This run uses the ASAP7 PDK with modified .lib files. The gates' delay, capacitance and power values were changed, so the results differ from those of the original ASAP7. The other PDK files (.lef, .gds, wire RC) are unchanged.

## src/rtl/adpll_seq_pkg.sv

```systemverilog
// rtl/adpll_seq_pkg.sv - shared state encoding and weight profiles for the ADPLL array sequencer
package adpll_seq_pkg;

  typedef enum logic [2:0] {
    ST_IDLE   = 3'd0,
    ST_ACQ    = 3'd1,
    ST_TRACK  = 3'd2,
    ST_SETTLE = 3'd3,
    ST_LOCKED = 3'd4
  } state_e;

  localparam int DIR_LEFT  = 0;
  localparam int DIR_ABOVE = 1;
  localparam int DIR_RIGHT = 2;
  localparam int DIR_BELOW = 3;

  localparam int NODE_11 = 0;
  localparam int NODE_12 = 1;
  localparam int NODE_21 = 2;
  localparam int NODE_22 = 3;

  function automatic logic [63:0] weight_field(input int node, input int dir, input logic [3:0] w);
    logic [63:0] r;
    r = 64'(w) << (16 * node + 4 * dir);
    return r;
  endfunction

  localparam logic [63:0] WEIGHTS_UNI =
      weight_field(NODE_11, DIR_LEFT, 4'd4) |
      weight_field(NODE_12, DIR_LEFT, 4'd4) |
      weight_field(NODE_21, DIR_ABOVE, 4'd4) |
      weight_field(NODE_22, DIR_LEFT, 4'd2) |
      weight_field(NODE_22, DIR_ABOVE, 4'd2);

  localparam logic [63:0] WEIGHTS_BI =
      weight_field(NODE_11, DIR_LEFT, 4'd2) |
      weight_field(NODE_11, DIR_RIGHT, 4'd1) |
      weight_field(NODE_11, DIR_BELOW, 4'd1) |
      weight_field(NODE_12, DIR_LEFT, 4'd2) |
      weight_field(NODE_12, DIR_BELOW, 4'd2) |
      weight_field(NODE_21, DIR_ABOVE, 4'd2) |
      weight_field(NODE_21, DIR_RIGHT, 4'd2) |
      weight_field(NODE_22, DIR_LEFT, 4'd2) |
      weight_field(NODE_22, DIR_ABOVE, 4'd2);

endpackage

```

## src/rtl/ref_edge_sync.sv

```systemverilog
// rtl/ref_edge_sync.sv - two-flop synchroniser plus registered rising-edge strobe for the reference
module ref_edge_sync (
  input  logic clk_i,
  input  logic rst_n_i,
  input  logic ref_i,
  output logic ref_stb_o
);

  logic sync1_q, sync1_d;
  logic sync2_q, sync2_d;
  logic prev_q, prev_d;
  logic stb_q, stb_d;

  always_comb begin
    sync1_d = ref_i;
    sync2_d = sync1_q;
    prev_d  = sync2_q;
    stb_d   = sync2_q & ~prev_q;
  end

  always_ff @(posedge clk_i or negedge rst_n_i) begin
    if (!rst_n_i) begin
      sync1_q <= 1'b0;
      sync2_q <= 1'b0;
      prev_q  <= 1'b0;
      stb_q   <= 1'b0;
    end else begin
      sync1_q <= sync1_d;
      sync2_q <= sync2_d;
      prev_q  <= prev_d;
      stb_q   <= stb_d;
    end
  end

  assign ref_stb_o = stb_q;

endmodule

```

## src/rtl/adpll_net_sequencer.sv

```systemverilog
// rtl/adpll_net_sequencer.sv - gain scheduling and PLL/network mode sequencing for the 2x2 ADPLL ring
module adpll_net_sequencer
  import adpll_seq_pkg::*;
#(
  parameter int PDET_WIDTH    = 5,
  parameter int KP_WIDTH      = 5,
  parameter int KI_WIDTH      = 8,
  parameter int CNT_WIDTH     = 12,
  parameter int LOCK_THRESH   = 2,
  parameter int UNLOCK_THRESH = 6,
  parameter int LOCK_COUNT    = 16,
  parameter int UNLOCK_COUNT  = 4,
  parameter int SETTLE_EDGES  = 32,
  parameter int TIMEOUT_EDGES = 4095
) (
  input  logic                    fpga_clk_i,
  input  logic                    rst_n_i,
  input  logic                    enable_i,
  input  logic                    uni_dir_i,
  input  logic                    ref_i,
  input  logic [4*PDET_WIDTH-1:0] error_i,
  input  logic [3:0]              kp_acq_i,
  input  logic [3:0]              ki_acq_i,
  input  logic [3:0]              kp_trk_i,
  input  logic [3:0]              ki_trk_i,
  output logic                    adpll_enable_o,
  output logic                    network_mode_o,
  output logic [KP_WIDTH-1:0]     kp_o,
  output logic [KI_WIDTH-1:0]     ki_o,
  output logic [63:0]             weights_o,
  output logic [2:0]              state_o,
  output logic                    locked_o,
  output logic                    timeout_o
);

  localparam logic [CNT_WIDTH-1:0]  LOCK_CNT_C    = CNT_WIDTH'(LOCK_COUNT);
  localparam logic [CNT_WIDTH-1:0]  UNLOCK_CNT_C  = CNT_WIDTH'(UNLOCK_COUNT);
  localparam logic [CNT_WIDTH-1:0]  SETTLE_CNT_C  = CNT_WIDTH'(SETTLE_EDGES);
  localparam logic [CNT_WIDTH-1:0]  TIMEOUT_CNT_C = CNT_WIDTH'(TIMEOUT_EDGES);
  localparam logic [PDET_WIDTH-1:0] LOCK_TH_C     = PDET_WIDTH'(LOCK_THRESH);
  localparam logic [PDET_WIDTH-1:0] UNLOCK_TH_C   = PDET_WIDTH'(UNLOCK_THRESH);

  // Two's-complement negate in the same width, so the most negative code reads as 2^(W-1).
  function automatic logic [PDET_WIDTH-1:0] abs_mag(input logic [PDET_WIDTH-1:0] e);
    return e[PDET_WIDTH-1] ? (~e + 1'b1) : e;
  endfunction

  function automatic logic [CNT_WIDTH-1:0] sat_inc(input logic [CNT_WIDTH-1:0] c);
    return (&c) ? c : c + 1'b1;
  endfunction

  logic                  ref_stb;
  logic                  all_in;
  logic                  any_out;
  logic [PDET_WIDTH-1:0] mag;

  state_e                state_q, state_d;
  logic [CNT_WIDTH-1:0]  lock_cnt_q, lock_cnt_d;
  logic [CNT_WIDTH-1:0]  unlock_cnt_q, unlock_cnt_d;
  logic [CNT_WIDTH-1:0]  edge_cnt_q, edge_cnt_d;
  logic                  timeout_q, timeout_d;
  logic [63:0]           weights_q, weights_d;
  logic                  en_q, en_d;
  logic                  mode_q, mode_d;
  logic                  locked_q, locked_d;
  logic [KP_WIDTH-1:0]   kp_q, kp_d;
  logic [KI_WIDTH-1:0]   ki_q, ki_d;

  ref_edge_sync u_ref_sync (
    .clk_i     (fpga_clk_i),
    .rst_n_i   (rst_n_i),
    .ref_i     (ref_i),
    .ref_stb_o (ref_stb)
  );

  always_comb begin
    all_in  = 1'b1;
    any_out = 1'b0;
    mag     = '0;
    for (int n = 0; n < 4; n++) begin
      mag = abs_mag(error_i[n*PDET_WIDTH +: PDET_WIDTH]);
      if (mag > LOCK_TH_C)   all_in  = 1'b0;
      if (mag > UNLOCK_TH_C) any_out = 1'b1;
    end
  end

  always_ff @(posedge fpga_clk_i or negedge rst_n_i) begin
    if (!rst_n_i) begin
      state_q      <= ST_IDLE;
      lock_cnt_q   <= '0;
      unlock_cnt_q <= '0;
      edge_cnt_q   <= '0;
      timeout_q    <= 1'b0;
      weights_q    <= '0;
      en_q         <= 1'b0;
      mode_q       <= 1'b0;
      locked_q     <= 1'b0;
      kp_q         <= '0;
      ki_q         <= '0;
    end else begin
      state_q      <= state_d;
      lock_cnt_q   <= lock_cnt_d;
      unlock_cnt_q <= unlock_cnt_d;
      edge_cnt_q   <= edge_cnt_d;
      timeout_q    <= timeout_d;
      weights_q    <= weights_d;
      en_q         <= en_d;
      mode_q       <= mode_d;
      locked_q     <= locked_d;
      kp_q         <= kp_d;
      ki_q         <= ki_d;
    end
  end

  // Thresholds are tested on the registered counters, so a transition always
  // lands one cycle after the counter reaches its limit and swallows any strobe.
  always_comb begin
    state_d      = state_q;
    lock_cnt_d   = lock_cnt_q;
    unlock_cnt_d = unlock_cnt_q;
    edge_cnt_d   = edge_cnt_q;
    timeout_d    = timeout_q;
    weights_d    = weights_q;

    case (state_q)
      ST_IDLE: begin
        if (enable_i) begin
          weights_d = uni_dir_i ? WEIGHTS_UNI : WEIGHTS_BI;
          state_d   = ST_ACQ;
        end
      end
      ST_ACQ, ST_TRACK: begin
        if (lock_cnt_q >= LOCK_CNT_C) begin
          state_d = (state_q == ST_ACQ) ? ST_TRACK : ST_SETTLE;
        end else if (edge_cnt_q >= TIMEOUT_CNT_C) begin
          timeout_d  = 1'b1;
          lock_cnt_d = '0;
          edge_cnt_d = '0;
        end else if (ref_stb) begin
          edge_cnt_d = sat_inc(edge_cnt_q);
          lock_cnt_d = all_in ? sat_inc(lock_cnt_q) : '0;
        end
      end
      ST_SETTLE: begin
        if (lock_cnt_q >= LOCK_CNT_C) begin
          state_d = ST_LOCKED;
        end else if (ref_stb) begin
          if (edge_cnt_q < SETTLE_CNT_C) begin
            edge_cnt_d = sat_inc(edge_cnt_q);
          end else begin
            lock_cnt_d = all_in ? sat_inc(lock_cnt_q) : '0;
          end
        end
      end
      ST_LOCKED: begin
        if (unlock_cnt_q >= UNLOCK_CNT_C) begin
          state_d = ST_ACQ;
        end else if (ref_stb) begin
          unlock_cnt_d = any_out ? sat_inc(unlock_cnt_q) : '0;
        end
      end
      default: state_d = ST_IDLE;
    endcase

    if (!enable_i) state_d = ST_IDLE;

    if (state_d != state_q) begin
      lock_cnt_d   = '0;
      unlock_cnt_d = '0;
      edge_cnt_d   = '0;
    end

    if (state_d == ST_IDLE) begin
      lock_cnt_d   = '0;
      unlock_cnt_d = '0;
      edge_cnt_d   = '0;
      timeout_d    = 1'b0;
      weights_d    = '0;
    end
  end

  always_comb begin
    en_d     = 1'b0;
    mode_d   = 1'b0;
    locked_d = 1'b0;
    kp_d     = '0;
    ki_d     = '0;
    case (state_d)
      ST_ACQ: begin
        en_d = 1'b1;
        kp_d = KP_WIDTH'(kp_acq_i);
        ki_d = KI_WIDTH'(ki_acq_i);
      end
      ST_TRACK: begin
        en_d = 1'b1;
        kp_d = KP_WIDTH'(kp_trk_i);
        ki_d = KI_WIDTH'(ki_trk_i);
      end
      ST_SETTLE: begin
        en_d   = 1'b1;
        mode_d = 1'b1;
        kp_d   = KP_WIDTH'(kp_trk_i);
        ki_d   = KI_WIDTH'(ki_trk_i);
      end
      ST_LOCKED: begin
        en_d     = 1'b1;
        mode_d   = 1'b1;
        locked_d = 1'b1;
        kp_d     = KP_WIDTH'(kp_trk_i);
        ki_d     = KI_WIDTH'(ki_trk_i);
      end
      default: ;
    endcase
  end

  assign adpll_enable_o = en_q;
  assign network_mode_o = mode_q;
  assign kp_o           = kp_q;
  assign ki_o           = ki_q;
  assign weights_o      = weights_q;
  assign state_o        = state_q;
  assign locked_o       = locked_q;
  assign timeout_o      = timeout_q;

endmodule
```

## config.mk

```make
export PLATFORM = asap7
export DESIGN_NAME = adpll_net_sequencer
export DESIGN_NICKNAME = d
export VERILOG_FILES = /design/src/rtl/adpll_seq_pkg.sv /design/src/rtl/ref_edge_sync.sv /design/src/rtl/adpll_net_sequencer.sv
export SDC_FILE = /design/constraint.sdc
export NUM_CORES = 1
export LEC_CHECK = 0
export BC_NLDM_LIB_FILES = /design/modified/asap7sc7p5t_AO_RVT_FF_nldm_211120.lib /design/modified/asap7sc7p5t_INVBUF_RVT_FF_nldm_220122.lib /design/modified/asap7sc7p5t_OA_RVT_FF_nldm_211120.lib /design/modified/asap7sc7p5t_SIMPLE_RVT_FF_nldm_211120.lib /design/modified/asap7sc7p5t_SEQ_RVT_FF_nldm_220123.lib
export BUFFER_PORTS_ARGS = -buffer_cell BUFx2_ASAP7_75t_R
export CORE_MARGIN = 1.2
export CORE_UTILIZATION = 45
export CORNER = BC
export CTS_CLUSTER_DIAMETER = 20
export DETAILED_ROUTE_END_ITERATION = 12
export PLACE_DENSITY = 0.69
export SKIP_LAST_GASP = 1
export SLEW_MARGIN = 20
export SYNTH_ARGS = -nofsm -noshare
export SYNTH_HDL_FRONTEND = slang
export SYNTH_HIERARCHICAL = 1
export SYNTH_MINIMUM_KEEP_SIZE = 0
export SYNTH_SLANG_ARGS = --single-unit
```

## constraint.sdc

```tcl
# times in ps, capacitances in fF
create_clock -name fpga_clk_i -period 821 [get_ports fpga_clk_i]
set_input_delay 123.15 -clock fpga_clk_i [delete_from_list [all_inputs] [get_ports fpga_clk_i]]
set_output_delay 123.15 -clock fpga_clk_i [all_outputs]
set_load 3 [all_outputs]
```

## asap7_excerpts/config.mk

```make
# Excerpt of asap7/config.mk
# A value set with ?= is a default, which the design's own settings replace.
export DONT_USE_CELLS          = *x1p*_ASAP7* *xp*_ASAP7*
export DONT_USE_CELLS          += SDF* ICG*
export IO_PLACER_H             ?= M4
export IO_PLACER_V             ?= M5
export MIN_ROUTING_LAYER       ?= M2
export MIN_CLK_ROUTING_LAYER   ?= M4
export MAX_ROUTING_LAYER       ?= M7
```

## asap7_excerpts/tech.lef

```lef
# Excerpt of asap7/lef/asap7_tech_1x_201209.lef
LAYER M2
  TYPE ROUTING ;
  DIRECTION HORIZONTAL ;
  WIDTH 0.018 ;
  PITCH 0.045 0.036 ;
END M2
LAYER M3
  TYPE ROUTING ;
  DIRECTION VERTICAL ;
  PITCH 0.036 ;
  WIDTH 0.018 ;
END M3
LAYER M4
  TYPE ROUTING ;
  DIRECTION HORIZONTAL ;
  PITCH 0.048 ;
  WIDTH 0.024 ;
END M4
LAYER M5
  TYPE ROUTING ;
  DIRECTION VERTICAL ;
  PITCH 0.048 ;
  WIDTH 0.024 ;
END M5
LAYER M6
  TYPE ROUTING ;
  DIRECTION HORIZONTAL ;
  PITCH 0.064 ;
  WIDTH 0.032 ;
END M6
LAYER M7
  TYPE ROUTING ;
  DIRECTION VERTICAL ;
  PITCH 0.064 ;
  WIDTH 0.032 ;
  TYPE ROUTING ;
  DIRECTION VERTICAL ;
END M7
# Excerpt of asap7/lef/asap7sc7p5t_28_R_1x_220121a.lef
SITE asap7sc7p5t
  CLASS CORE ;
  SIZE 0.054 BY 0.270 ;
END asap7sc7p5t
```

## asap7_excerpts/setRC.tcl

```tcl
# Excerpt of asap7/setRC.tcl
# Resistance in kohm and capacitance in fF, per um of wire. Final timing uses extracted values instead.
set_layer_rc -layer M2 -resistance 4.62311E-02 -capacitance 1.84542E-01
set_layer_rc -layer M3 -resistance 3.63251E-02 -capacitance 1.53955E-01
set_layer_rc -layer M4 -resistance 2.03083E-02 -capacitance 1.89434E-01
set_layer_rc -layer M5 -resistance 1.93005E-02 -capacitance 1.71593E-01
set_layer_rc -layer M6 -resistance 1.18619E-02 -capacitance 1.76146E-01
set_layer_rc -layer M7 -resistance 1.25311E-02 -capacitance 1.47030E-01
set_wire_rc -signal -resistance 3.23151E-02 -capacitance 1.73323E-01
set_wire_rc -clock -resistance 5.13971E-02 -capacitance 1.44549E-01
```

## asap7_excerpts/modified/cells.lib

```liberty
/* modified .lib (not the original values) */
/* An excerpt, not the whole library; the values are the modified ones that the flow read. It holds,
   for a selection of cell families, the type with the most total area after synthesis of run 1.
   Some cells of the worst setup path after synthesis of run 1 are included. Some of that path's
   arcs have their delay table, with only the index points near the path's slews and loads. Where
   several tables fit an arc's edges, the slowest sets its delay; tables that set no delay on this
   path are left out. The other tables are samples, cut to their first index points. All files have
   the units and conditions of the first. Everything else is left out. */
/* /design/modified/asap7sc7p5t_AO_RVT_FF_nldm_211120.lib (modified) */
library (asap7sc7p5t_AO_RVT_FF_nldm_211120) {
  delay_model : table_lookup;
  capacitive_load_unit (1,ff);
  leakage_power_unit : "1pW";
  time_unit : "1ps";
  voltage_unit : "1V";
  nom_voltage : 0.77;
  lu_table_template (delay_template_7x7_x1) {
    variable_1 : input_net_transition;
    variable_2 : total_output_net_capacitance;
  }
  cell (AOI21x1_ASAP7_75t_R) {
    area : 0.11664;
    leakage_power () {
      value : 151.89;
    }
    pin (Y) {
      direction : output;
      function : "(!A1 * !B) + (!A2 * !B)";
    }
    pin (A1) {
      direction : input;
      capacitance : 1.59933;
    }
    pin (A2) {
      direction : input;
      capacitance : 1.4058;
    }
    pin (B) {
      direction : input;
      capacitance : 1.60169;
    }
  }
  cell (AOI221x1_ASAP7_75t_R) {
    area : 0.20412;
    pin (Y) {
      direction : output;
      function : "(!A1 * !B1 * !C) + (!A1 * !B2 * !C) + (!A2 * !B1 * !C) + (!A2 * !B2 * !C)";
      timing () {
        related_pin : "B2";
        timing_sense : negative_unate;
        timing_type : combinational;
        when : "(A1 * !A2 * B1 * !C)";
        cell_fall (delay_template_7x7_x1) {
          index_1 ("5, 10, 20");
          index_2 ("5.76, 11.52");
          values ( \
            "35.7559, 62.6419", \
            "36.9052, 63.807", \
            "39.187, 66.1649" \
          );
        }
      }
    }
    pin (A1) {
      direction : input;
      capacitance : 1.25861;
    }
    pin (A2) {
      direction : input;
      capacitance : 1.19932;
    }
    pin (B1) {
      direction : input;
      capacitance : 1.26169;
    }
    pin (B2) {
      direction : input;
      capacitance : 1.20899;
    }
    pin (C) {
      direction : input;
      capacitance : 1.22981;
    }
  }
}
/* /design/modified/asap7sc7p5t_INVBUF_RVT_FF_nldm_220122.lib (modified) */
library (asap7sc7p5t_INVBUF_RVT_FF_nldm_211120) {
  lu_table_template (delay_template_7x7_x1) {
    variable_1 : input_net_transition;
    variable_2 : total_output_net_capacitance;
  }
  power_lut_template (power_template_7x7_x1) {
    variable_1 : input_transition_time;
    variable_2 : total_output_net_capacitance;
  }
  cell (BUFx2_ASAP7_75t_R) {
    area : 0.0729;
    leakage_power () {
      value : 166.129;
    }
    pin (Y) {
      direction : output;
      function : "A";
      timing () {
        related_pin : "A";
        timing_sense : positive_unate;
        timing_type : combinational;
        cell_rise (delay_template_7x7_x1) {
          index_1 ("5, 10");
          index_2 ("2.88, 5.76, 11.52");
          values ( \
            "12.8739, 16.3599, 22.9559", \
            "14.1796, 17.6677, 24.2625" \
          );
        }
      }
      internal_power () {
        related_pin : "A";
        rise_power (power_template_7x7_x1) {
          index_1 ("5, 10, 20");
          index_2 ("1.44, 2.88, 5.76");
          values ( \
            "0.22756, 0.237945, 0.248967", \
            "0.220749, 0.229791, 0.240284", \
            "0.214965, 0.221283, 0.226904" \
          );
        }
      }
    }
    pin (A) {
      direction : input;
      capacitance : 0.802088;
    }
  }
  cell (INVx1_ASAP7_75t_R) {
    area : 0.04374;
    leakage_power () {
      value : 42.0749;
    }
    pin (Y) {
      direction : output;
      function : "!A";
      timing () {
        related_pin : "A";
        timing_sense : negative_unate;
        timing_type : combinational;
        cell_rise (delay_template_7x7_x1) {
          index_1 ("5, 10, 20");
          index_2 ("0.72, 1.44");
          values ( \
            "7.10432, 9.80565", \
            "9.12604, 12.1059", \
            "11.9871, 15.9453" \
          );
        }
      }
      internal_power () {
        related_pin : "A";
        rise_power (power_template_7x7_x1) {
          index_1 ("5, 10, 20");
          index_2 ("0.72, 1.44, 2.88");
          values ( \
            "0.19202, 0.197763, 0.202475", \
            "0.184883, 0.188339, 0.191837", \
            "0.187376, 0.188726, 0.189853" \
          );
        }
      }
    }
    pin (A) {
      direction : input;
      capacitance : 0.676879;
    }
  }
}
/* /design/modified/asap7sc7p5t_OA_RVT_FF_nldm_211120.lib (modified) */
library (asap7sc7p5t_OA_RVT_FF_nldm_211120) {
  lu_table_template (delay_template_7x7_x1) {
    variable_1 : input_net_transition;
    variable_2 : total_output_net_capacitance;
  }
  cell (OA211x2_ASAP7_75t_R) {
    area : 0.11664;
    pin (Y) {
      direction : output;
      function : "(A1 * B * C) + (A2 * B * C)";
      timing () {
        related_pin : "C";
        timing_sense : positive_unate;
        timing_type : combinational;
        when : "(A1 * !A2 * B)";
        cell_rise (delay_template_7x7_x1) {
          index_1 ("10, 20, 40");
          index_2 ("1.44, 2.88, 5.76");
          values ( \
            "31.4478, 35.7691, 42.9363", \
            "33.4854, 37.7843, 44.9358", \
            "36.6483, 41.0367, 48.2835" \
          );
        }
      }
    }
    pin (A1) {
      direction : input;
      capacitance : 0.546578;
    }
    pin (A2) {
      direction : input;
      capacitance : 0.576123;
    }
    pin (B) {
      direction : input;
      capacitance : 0.441387;
    }
    pin (C) {
      direction : input;
      capacitance : 0.451734;
    }
  }
  cell (OA21x2_ASAP7_75t_R) {
    area : 0.10206;
    leakage_power () {
      value : 151.543;
    }
    pin (Y) {
      direction : output;
      function : "(A1 * B) + (A2 * B)";
    }
    pin (A1) {
      direction : input;
      capacitance : 0.624541;
    }
    pin (A2) {
      direction : input;
      capacitance : 0.654975;
    }
    pin (B) {
      direction : input;
      capacitance : 0.642684;
    }
  }
}
/* /design/modified/asap7sc7p5t_SIMPLE_RVT_FF_nldm_211120.lib (modified) */
library (asap7sc7p5t_SIMPLE_RVT_FF_nldm_250407) {
  lu_table_template (delay_template_7x7) {
    variable_1 : input_net_transition;
    variable_2 : total_output_net_capacitance;
  }
  cell (AND2x2_ASAP7_75t_R) {
    area : 0.08748;
    pin (Y) {
      direction : output;
      function : "(A * B)";
      timing () {
        related_pin : "A";
        timing_sense : positive_unate;
        timing_type : combinational;
        cell_rise (delay_template_7x7) {
          index_1 ("20, 40");
          index_2 ("2.88, 5.76");
          values ( \
            "21.4982, 26.1823", \
            "24.2645, 29.0318" \
          );
        }
      }
    }
    pin (A) {
      direction : input;
      capacitance : 0.537251;
    }
    pin (B) {
      direction : input;
      capacitance : 0.54816;
    }
  }
  cell (AND3x1_ASAP7_75t_R) {
    area : 0.08748;
    cell_leakage_power : 105.106;
    leakage_power () {
      value : 105.106;
    }
    pin (Y) {
      direction : output;
      function : "(A * B * C)";
      timing () {
        related_pin : "B";
        timing_sense : positive_unate;
        timing_type : combinational;
        cell_rise (delay_template_7x7) {
          index_1 ("10, 20, 40");
          index_2 ("0.72, 1.44");
          values ( \
            "19.1361, 21.9408", \
            "21.1456, 23.966", \
            "24.0619, 26.9583" \
          );
        }
      }
    }
    pin (A) {
      direction : input;
      capacitance : 0.620656;
    }
    pin (B) {
      direction : input;
      capacitance : 0.581825;
    }
    pin (C) {
      direction : input;
      capacitance : 0.613146;
    }
  }
  cell (NAND2x1_ASAP7_75t_R) {
    area : 0.08748;
    cell_leakage_power : 90.5483;
    leakage_power () {
      value : 90.5483;
    }
    pin (Y) {
      direction : output;
      function : "(!A) + (!B)";
      timing () {
        related_pin : "A";
        timing_sense : negative_unate;
        timing_type : combinational;
        cell_rise (delay_template_7x7) {
          index_1 ("80, 160, 320");
          index_2 ("0.72, 1.44, 2.88");
          values ( \
            "27.1525, 32.0006, 40.3885", \
            "38.3105, 44.7448, 55.7876", \
            "56.556, 64.8108, 78.8018" \
          );
        }
      }
    }
    pin (A) {
      direction : input;
      capacitance : 1.24083;
    }
    pin (B) {
      direction : input;
      capacitance : 1.24263;
    }
  }
  cell (NOR2x1_ASAP7_75t_R) {
    area : 0.08748;
    cell_leakage_power : 69.7268;
    leakage_power () {
      value : 69.7268;
    }
    pin (Y) {
      direction : output;
      function : "(!A * !B)";
      timing () {
        related_pin : "A";
        timing_sense : negative_unate;
        timing_type : combinational;
        cell_rise (delay_template_7x7) {
          index_1 ("5, 10");
          index_2 ("0.72, 1.44");
          values ( \
            "7.34494, 9.38989", \
            "8.66425, 10.7745" \
          );
        }
      }
    }
    pin (A) {
      direction : input;
      capacitance : 1.02407;
    }
    pin (B) {
      direction : input;
      capacitance : 1.03794;
    }
  }
  cell (OR3x1_ASAP7_75t_R) {
    area : 0.08748;
    cell_leakage_power : 128.14;
    leakage_power () {
      value : 128.14;
    }
    pin (Y) {
      direction : output;
      function : "(A) + (B) + (C)";
      timing () {
        related_pin : "A";
        timing_sense : positive_unate;
        timing_type : combinational;
        cell_rise (delay_template_7x7) {
          index_1 ("5, 10");
          index_2 ("0.72, 1.44, 2.88");
          values ( \
            "14.479, 17.4958, 23.1504", \
            "16.5187, 19.5393, 25.2048" \
          );
        }
      }
    }
    pin (A) {
      direction : input;
      capacitance : 0.705991;
    }
    pin (B) {
      direction : input;
      capacitance : 0.662242;
    }
    pin (C) {
      direction : input;
      capacitance : 0.697969;
    }
  }
  cell (TIEHIx1_ASAP7_75t_R) {
    area : 0.04374;
    cell_leakage_power : 0.968628;
    leakage_power () {
      value : 0.968628;
    }
    pin (H) {
      direction : output;
      function : "1";
    }
  }
  cell (XNOR2x2_ASAP7_75t_R) {
    area : 0.16038;
    cell_leakage_power : 148.19;
    leakage_power () {
      value : 148.19;
    }
    pin (Y) {
      direction : output;
      function : "(A * B) + (!A * !B)";
      timing () {
        related_pin : "A";
        timing_sense : non_unate;
        timing_type : combinational;
        cell_rise (delay_template_7x7) {
          index_1 ("5, 10, 20");
          index_2 ("1.44, 2.88");
          values ( \
            "24.8824, 27.6032", \
            "26.2688, 28.9962", \
            "28.6955, 31.4194" \
          );
        }
      }
    }
    pin (A) {
      direction : input;
      capacitance : 1.29869;
    }
    pin (B) {
      direction : input;
      capacitance : 1.21721;
    }
  }
}
/* /design/modified/asap7sc7p5t_SEQ_RVT_FF_nldm_220123.lib (modified) */
library (asap7sc7p5t_SEQ_RVT_FF_nldm_220123) {
  lu_table_template (delay_template_7x7) {
    variable_1 : input_net_transition;
    variable_2 : total_output_net_capacitance;
  }
  power_lut_template (passive_power_template_7x1) {
    variable_1 : input_transition_time;
  }
  cell (DFFASRHQNx1_ASAP7_75t_R) {
    area : 0.37908;
    leakage_power () {
      value : 177.324;
    }
    pin (QN) {
      direction : output;
      function : "IQN";
      timing () {
        related_pin : "CLK";
        timing_sense : non_unate;
        timing_type : rising_edge;
        cell_rise (delay_template_7x7) {
          index_1 ("5, 10, 20");
          index_2 ("0.72, 1.44");
          values ( \
            "31.7718, 34.8092", \
            "33.0747, 36.1209", \
            "35.4034, 38.4499" \
          );
        }
      }
    }
    pin (CLK) {
      direction : input;
      capacitance : 0.623908;
      internal_power () {
        when : "(!D * !RESETN * !SETN * !QN)";
        rise_power (passive_power_template_7x1) {
          index_1 ("5, 10, 20");
          values ( \
            "0.438195, 0.431855, 0.425713" \
          );
        }
      }
    }
    pin (D) {
      direction : input;
      capacitance : 0.773052;
    }
    pin (RESETN) {
      direction : input;
      capacitance : 0.995607;
    }
    pin (SETN) {
      direction : input;
      capacitance : 1.44393;
    }
    ff (IQN,IQNN) {
      clear : "!SETN";
      clocked_on : "CLK";
      next_state : "!D";
      preset : "!RESETN";
    }
  }
}
```

(results with the modified .lib)
# --- Use of the excerpt's cells after synthesis of run 1 ---
synth_cells_by_type:
  columns: ["cell_type", "n", "total_area_um2"]
  rows:
  - ["DFFASRHQNx1", 57, 21.608]
  - ["BUFx2", 73, 5.322]
  - ["INVx1", 46, 2.012]
  - ["AOI21x1", 16, 1.866]
  - ["NOR2x1", 20, 1.750]
  - ["AND3x1", 19, 1.662]
  - ["OA21x2", 16, 1.633]
  - ["OR3x1", 16, 1.400]
  - ["NAND2x1", 14, 1.225]
  - ["XNOR2x2", 6, 0.962]
  - ["AND2x2", 10, 0.875]
  - ["OA211x2", 6, 0.700]
  - ["AOI221x1", 1, 0.204]
  - ["TIEHIx1", 2, 0.087]
  - ["types not in the excerpt (27)", 113, 13.239]
  - ["all cells", 415, 54.544]

# --- Slew, load and delay along the worst setup path after synthesis of run 1 ---
# No wires, ideal clock.
synth_path_start:
  path_kind: "input to register"
  input_arrival_ps: 123.2
synth_path_arcs:
  columns: ["cell_type", "pins", "edge_in_out", "input_slew_ps", "load_fF", "cell_delay_ps"]
  rows:
  - ["BUFx2", "A to Y", "rise to rise", 0.0, 7.62, 17.2]
  - ["AND2x2", "A to Y", "rise to rise", 21.6, 3.84, 23.3]
  - ["AND3x1", "B to Y", "rise to rise", 16.9, 1.20, 22.4]
  - ["AOI221x1", "B2 to Y", "rise to fall", 13.0, 6.44, 40.7]
  - ["NAND2x1", "A to Y", "fall to rise", 82.6, 2.58, 39.1]
  - ["OA211x2", "A2 to Y", "rise to rise", 44.2, 3.57, 47.7]
  - ["OA211x2", "C to Y", "rise to rise", 25.7, 0.77, 32.4]
synth_path_end:
  arrival_ps: 345.9
  required_time_ps: 808.0
  path_slack_ps: 462.0

(results with the modified .lib)
==> flow_summary.toml, run 1 <==
[sta]
timing.final.crit_share_pct = 49.99
finalHoldViolations = 0
setup-violations-final = 0
finalWorstSetupSlack_ps = 410.6
rsz0062_at_grt = "false"
finalCriticalPeriod_ps = 410.4
worst_pin_slew_ps = 211.7
max_freq_ghz = 2.437
max-slew-margin-rel_pct = 33.83
final.setup.tns_ps = 0
total_count_of_max_transition_violations_in_the_final_report = 0
finalClockSkew_ps = 3.394

[global_route]
groute.usage.overall_pct = 6.858
first_global_vias = 3803
grtUsagem2_pct = 14.16
grt_first_pass_wirelength_um = 1654
top_usage_layer = "M2"
overflow = 0
grt_max_degree = 58
grt_util_m3_pct = 13.81
grtUsagem4_pct = 2.407

[clocking]
ctsHoldBuffers = 0
worst_skew_pair.late_latency_ps = 42
cts_tree = "done"
cts_made_buffers = 9
clock_path_buffers = 2
post_cts.resized_instances = 0
postCtsSetupRepairBufs = 0
cts.clk_slew.worst_paths_ps = 17
cts-htree-levels = 3
clock_tree_sinks = 57
ctsRootBufferMaster = "BUFx4_ASAP7_75t_R"

[pwr]
powerDensity_nw_per_um2 = 3689
power.share.clock_pct = 43.5
power.ir.vdd_worst_mv = 2.040
power_frac_comb_pct = 19.5
cellLeakagePower_nw = 42.28
internal_pwr_total_uw = 148.5
netSwitchingFraction_pct = 36.18
switching_power_uw = 84.21
seq_power_share_pct = 37.0

[worst_setup_path]
worst-path-stages = 6
cp_slowest_stage_delay_ps = 87
crit_type = "flip-flop to flip-flop"
cp_launch_point = "edge_cnt_q[10]$_DFFE_PN0P_"
buffers_inverters_on_critical_path = 0
path_delay_family = "simple AND/OR/NAND/NOR gates"
critical_path.endpoint_type = "flip-flop"
rr_worst_depth = 6
crit_path_max_fanout = 14
worstPathRequired_ps = 857
r2r_slack_ps = 411
reg2reg_from = "edge_cnt_q[10]$_DFFE_PN0P_"
critPathCapture = "lock_cnt_q[2]$_DFFE_PN0P_"
setup.worst_path.start_class = "flip-flop"
arrival_ps = 447
critical-path-slowest-cell = "OR5x1_ASAP7_75t_R"
rr_endpoint = "lock_cnt_q[2]$_DFFE_PN0P_"
crit_path_cell_trace = "OR4x2 > OR5x1 > AOI221x1 > AOI21x1 > OR5x1 > OA211x2"
path_common_cell = "OR5x1_ASAP7_75t_R"

[detailed_routing]
drc = 0
detail_route.wirelength_um = 1017
detail_route.iter0.violations = 100
routed_wire_length_per_instance_um = 1.654
post_drt_via_cell_ratio = 6.423
dr.pass1.iters = 4
ant_nets = 0
vias_post_dr = 3950

[yosys]
fraction_of_post_synthesis_cell_area_in_the_top_cell_type_by_area_pct = 39.62
post-synth-top-count-cell = "BUFx2_ASAP7_75t_R"
yosys_top_cell_by_area = "DFFASRHQNx1_ASAP7_75t_R"
syn-mean-instance-area_um2 = 0.1314
yosys-top-cells-count = "73 x BUFx2_ASAP7_75t_R, 57 x DFFASRHQNx1_ASAP7_75t_R, 46 x INVx1_ASAP7_75t_R"
ys_ff_latch = 57
synth_async_sr_flop_share_pct = 100.0
synth_seq_area_share_pct = 39.62
yosys_warnings = 33
synthCells = 415
mappedNetlistArea_um2 = 54.54
synth_top_cells_by_area = "DFFASRHQNx1_ASAP7_75t_R 40%, BUFx2_ASAP7_75t_R 9.8%, INVx1_ASAP7_75t_R 3.7%"
ys_types = 41
synthFlopType = "DFFASRHQNx1_ASAP7_75t_R"

[placement]
post-place-cells = 599
dp_slack_ps = 418.7
gpl.final_weighted_congestion = 0.5417
dp_hpwl_um = 809.3
count_of_input_and_output_buffers = 67

[finish]
nFillCells = 636
drive_above_1_share_pct = 26.73
design.final.nets = 571
layout.core_utilization_pct = 53.30
area_delta_synth_final_pct = 15.69
insertedDiodeCount = 0
fin_cells = 615

[min_path]
hold-path-cell-count = 1
hold_path_class = "flip-flop to flip-flop"
hold_start = "u_ref_sync/sync1_q$_DFF_PN0_"

[die]
die_height_um = 13.41
start_util_pct = 46.07
top_level_ports = 125
fp.dieArea_um2 = 179.8
core_region_area_um2 = 118.4
die_w_um = 13.41
floorplan.rows = 40

[run]
max_cap_viol_count = 0

[status]
status = "finished clean"
==> per-stage QoR <==
stage	hold WS (ps)	power (mW)	cell area [µm²]
after floorplan	29.90	0.1279	59.40
after global placement	29.94	0.1331	61.21
after detailed placement	30.43	0.1335	61.21
after CTS	30.46	0.2337	63.10
after global routing	30.74	0.2392	63.10
final	30.13	0.2328	63.10
==> routing by layer <==
metal  wire length [µm]  up-vias
M4                  100       75
M3                  494      242
M5                   64        0
M2                  357     2127
M1                    -     1506
M7                    0        -
M6                    0        0
==> cells in the final DEF (no fill, tap or decap), types with 3 or more instances in the layout <==
cell,count
AND2x2_ASAP7_75t_R,10
AND5x1_ASAP7_75t_R,7
AO221x1_ASAP7_75t_R,4
OAI21x1_ASAP7_75t_R,13
INVx5_ASAP7_75t_R,3
OA21x2_ASAP7_75t_R,16
OR4x1_ASAP7_75t_R,11
AND4x2_ASAP7_75t_R,3
AO32x1_ASAP7_75t_R,3
NOR2x1_ASAP7_75t_R,20
AO21x1_ASAP7_75t_R,17
AOI22x1_ASAP7_75t_R,3
XOR2x2_ASAP7_75t_R,4
INVx1_ASAP7_75t_R,46
AOI21x1_ASAP7_75t_R,16
AO22x1_ASAP7_75t_R,8
TIELOx1_ASAP7_75t_R,57
TIEHIx1_ASAP7_75t_R,57
AND3x1_ASAP7_75t_R,19
NAND2x1_ASAP7_75t_R,14
NOR3x1_ASAP7_75t_R,3
OR3x1_ASAP7_75t_R,16
AND4x1_ASAP7_75t_R,10
XNOR2x2_ASAP7_75t_R,6
BUFx2_ASAP7_75t_R,67
DFFASRHQNx1_ASAP7_75t_R,57
OR2x2_ASAP7_75t_R,5
BUFx4_ASAP7_75t_R,9
OR5x1_ASAP7_75t_R,6
OA211x2_ASAP7_75t_R,6
==> worst min path at each step <==
stage	to	slack, ps
finish	u_ref_sync/prev_d$_DFF_PN0_	30
global route	u_ref_sync/prev_d$_DFF_PN0_	31
CTS	u_ref_sync/prev_d$_DFF_PN0_	30
detailed placement	u_ref_sync/prev_d$_DFF_PN0_	30
global placement	u_ref_sync/prev_d$_DFF_PN0_	30
floorplan	u_ref_sync/prev_d$_DFF_PN0_	30
==> cell type report <==
cell class                 count  area, µm²  area share, %
tie                          114      4.986          7.902
inverter                      47      2.100          3.327
timing repair buffer          67      4.884          7.740
sequential                    57      21.61          34.24
multi-input combinational    234      25.30          40.09
clock buffer                  11      1.385          2.195
clock inverter                 5     0.5103         0.8087
tap                           80      2.333          3.697
==> flip-flops by register name, indices dropped and copies added (netlist names) <==
| name | cells |
|---|---|
| edge_cnt_q | 12 |
| lock_cnt_q | 12 |
| unlock_cnt_q | 12 |
| ki_o | 4 |
| kp_o | 4 |
| weights_o | 3 |
| state_o | 2 |
| adpll_enable_o | 1 |
| locked_o | 1 |
| network_mode_o | 1 |
| timeout_o | 1 |
| u_ref_sync/prev_d | 1 |
| u_ref_sync/prev_q | 1 |
| u_ref_sync/ref_stb_o | 1 |
| u_ref_sync/sync1_q | 1 |
==> cell families (layout without fill, tap and decap cells) <==
kind of cell	after synthesis	in the layout	share of synthesized area (%)
flip-flops	57	57	39.62
AND/OR/NAND/NOR	131	131	23.50
XOR/XNOR	10	10	2.940
AO/OA/AOI/OAI	93	93	19.94
buffers and inverters	121	130	13.77
other	3	114	0.2406
==> power groups by stage <==
stage	Sequential, mW	Clock (mW)	Combinational (mW)
after detailed placement	0.0884	0	0.0451
after floorplan	0.0882	0	0.0397
after CTS	0.0862	0.102	0.0452
after global placement	0.0884	0	0.0447
final	0.0861	0.101	0.0453
after global routing	0.0862	0.105	0.0477
(Power assumes the default switching activity.)
==> inputs of run 2 (changes only) <==
--- a/config.mk
+++ b/config.mk
@@ -12,7 +12,7 @@
 export CORNER = BC
 export CTS_CLUSTER_DIAMETER = 20
 export DETAILED_ROUTE_END_ITERATION = 12
-export PLACE_DENSITY = 0.69
+export PLACE_DENSITY = 0.71
 export SKIP_LAST_GASP = 1
 export SLEW_MARGIN = 20
 export SYNTH_ARGS = -nofsm -noshare
==> constraint.sdc (replaced) <==
# times in ps, capacitances in fF
create_clock -name fpga_clk_i -period 340 [get_ports fpga_clk_i]
set_input_delay 51 -clock fpga_clk_i [delete_from_list [all_inputs] [get_ports fpga_clk_i]]
set_output_delay 51 -clock fpga_clk_i [all_outputs]
set_load 3 [all_outputs]
(results with the modified .lib)
==> run 2 against run 1 <==
Effect of this change:
- total power rose by 140%
- non-clock buffer count rose by 6
- cell count up 0.98%
- flip-flop and latch count stayed put
- via count is 2.2% higher
- wire length increased by 8.5%
- sequential power rose by 140%
- critical endpoint is now edge_cnt_q[4]$_DFFE_PN0P_
- largest power group unchanged
- highest routed layer unchanged
==> flow_summary.toml, run 2 (same netlist as run 1, synthesis figures left out) <==
[worst_setup_path]
setup.worst_path.start_class = "flip-flop"
reg2reg_from = "edge_cnt_q[10]$_DFFE_PN0P_"
worstPathRequired_ps = 376
crit_path_max_fanout = 6
arrival_ps = 368
critical_path.endpoint_type = "flip-flop"
rr_endpoint = "edge_cnt_q[4]$_DFFE_PN0P_"
rr_worst_depth = 7
r2r_slack_ps = 8
crit_type = "flip-flop to flip-flop"

[finish]
multi_input_comb_area_um2 = 25.30
design.final.nets = 577
final_common_cell = "BUFx2_ASAP7_75t_R"
seqCellArea_um2 = 21.61
insertedDiodeCount = 0
nFillCells = 658
most-common-layout-cells = "67 x BUFx2_ASAP7_75t_R, 57 x TIELOx1_ASAP7_75t_R, 57 x DFFASRHQNx1_ASAP7_75t_R, 57 x TIEHIx1_ASAP7_75t_R, 47 x INVx1_ASAP7_75t_R"
area_delta_synth_final_pct = 16.65
drive_above_1_share_pct = 27.36
reg.largest.list = "edge_cnt_q x12, lock_cnt_q x12, unlock_cnt_q x12"

[detailed_routing]
ant_nets = 0
dr.pass1.iters = 4
wirelength_m2_um = 373
routed_wire_length_on_m4_um = 120
post_drt_via_cell_ratio = 6.499
route.m3.wl_um = 542
detail_route.wirelength_um = 1103
drc = 0
routed_wire_length_per_instance_um = 1.776
detail_route.iter0.violations = 108
vias_post_dr = 4036

[min_path]
hold_path_class = "input port to flip-flop"
min_to = "u_ref_sync/sync1_q$_DFF_PN0_"
hold_start = "ref_i"
hold-path-cell-count = 1

[sta]
max-slew-margin-rel_pct = 38.97
total_count_of_max_transition_violations_in_the_final_report = 0
rsz0062_at_grt = "false"
timing.final.crit_share_pct = 97.71
max_freq_ghz = 3.010
finalClockSkew_ps = 2.754
fin_hold_ws_ps = 8.117
finalHoldViolations = 0
final.setup.tns_ps = 0
finalCriticalPeriod_ps = 332.2
setup-violations-final = 0
worst_pin_slew_ps = 195.3

[die]
core_region_area_um2 = 118.4
die_height_um = 13.41
floorplan.rows = 40
die_w_um = 13.41
fp.dieArea_um2 = 179.8
top_level_ports = 125
start_util_pct = 46.07

[global_route]
overflow = 0
first_global_vias = 3902
grt_first_pass_wirelength_um = 1756
groute.usage.overall_pct = 7.420
grt_max_degree = 58

[pwr]
power.ir.vdd_worst_mv = 4.121
switching_power_uw = 197.0
seq_power_share_pct = 36.9
power_frac_comb_pct = 19.8
internal_pwr_total_uw = 367.6
powerDensity_nw_per_um2 = 8875
cellLeakagePower_nw = 43.66
power.share.clock_pct = 43.4
netSwitchingFraction_pct = 34.89

[run]
max_cap_viol_count = 0

[clocking]
worst_skew_pair.late_latency_ps = 42
ctsHoldBuffers = 0
clock_tree_sinks = 57
clock_path_buffers = 2
cts.clk_slew.worst_paths_ps = 15
postCtsSetupRepairBufs = 0
cts_tree = "done"
ctsRootBufferMaster = "BUFx4_ASAP7_75t_R"
cts-htree-levels = 3
post_cts.resized_instances = 0
cts_made_buffers = 9

[status]
status = "finished clean"

[placement]
gpl.final_weighted_congestion = 0.5498
count_of_input_and_output_buffers = 67
dp_hpwl_um = 873.7
run 2: cell types whose count changed in the layout (fill, tap and decap cells not counted), sizes merged:
| cell | previous run | this run |
|---|---|---|
| INV | 52 | 51 |
| BUF | 78 | 85 |
run 2: layer usage:
metal | track usage, % | vias to the layer above | part of all wire [%]
M1 | - | 1518 | -
M2 | 14.93 | 2162 | 34
M3 | 14.83 | 280 | 49
M4 | 3.004 | 76 | 11
M5 | 3.751 | 0 | 6.0
M6 | 0 | 0 | 0
M7 | 0 | - | 0
run 2: metrics by stage:
stage                     util, %  total power [mW]  area [µm²]  instances  setup slack [ps]
final                       53.74            0.5647       63.63        621             7.787
after global routing        53.74            0.5813       63.63        621            0.5149
after CTS                   53.74            0.5672       63.63        621             10.92
after detailed placement    52.14            0.3243       61.73        605             14.47
after global placement      52.14            0.3231       61.73        605             18.35
after floorplan                 -            0.3088       59.40        526             12.02
run 2: worst max path at each step:
stage	from	end	cells past startpoint
after floorplan	edge_cnt_q[10]$_DFFE_PN0P_	edge_cnt_q[4]$_DFFE_PN0P_	7
after detailed placement	edge_cnt_q[5]$_DFFE_PN0P_	edge_cnt_q[4]$_DFFE_PN0P_	7
final	edge_cnt_q[10]$_DFFE_PN0P_	edge_cnt_q[4]$_DFFE_PN0P_	7
after CTS	edge_cnt_q[5]$_DFFE_PN0P_	edge_cnt_q[4]$_DFFE_PN0P_	7
after global placement	edge_cnt_q[10]$_DFFE_PN0P_	edge_cnt_q[4]$_DFFE_PN0P_	7
after global routing	edge_cnt_q[5]$_DFFE_PN0P_	edge_cnt_q[4]$_DFFE_PN0P_	7
run 2: power by group through the flow:
stage	logic (mW)	clock network, mW	registers, mW
3_3_place_gp	0.110	0	0.213
6_report	0.112	0.245	0.208
5_1_grt	0.117	0.256	0.208
3_5_place_dp	0.111	0	0.213
4_1_cts	0.111	0.248	0.208
2_1_floorplan	0.0958	0	0.213
run 2: final cells by class:
| type | instances | area share [%] |
|---|---|---|
| multi-input combinational | 234 | 39.76 |
| sequential | 57 | 33.96 |
| timing repair buffer | 73 | 8.501 |
| tie | 114 | 7.837 |
| tap | 80 | 3.666 |
| inverter | 47 | 3.300 |
| clock buffer | 12 | 2.452 |
| clock inverter | 4 | 0.5270 |
run 2: critical path: stages, from the launching register on:
cell                     delay, ps
DFFASRHQNx1_ASAP7_75t_R         44
OR4x2_ASAP7_75t_R               56
OR5x1_ASAP7_75t_R               64
AOI221x1_ASAP7_75t_R            19
BUFx3_ASAP7_75t_R               19
NAND2x1_ASAP7_75t_R             15
OA211x2_ASAP7_75t_R             52
OA211x2_ASAP7_75t_R             53
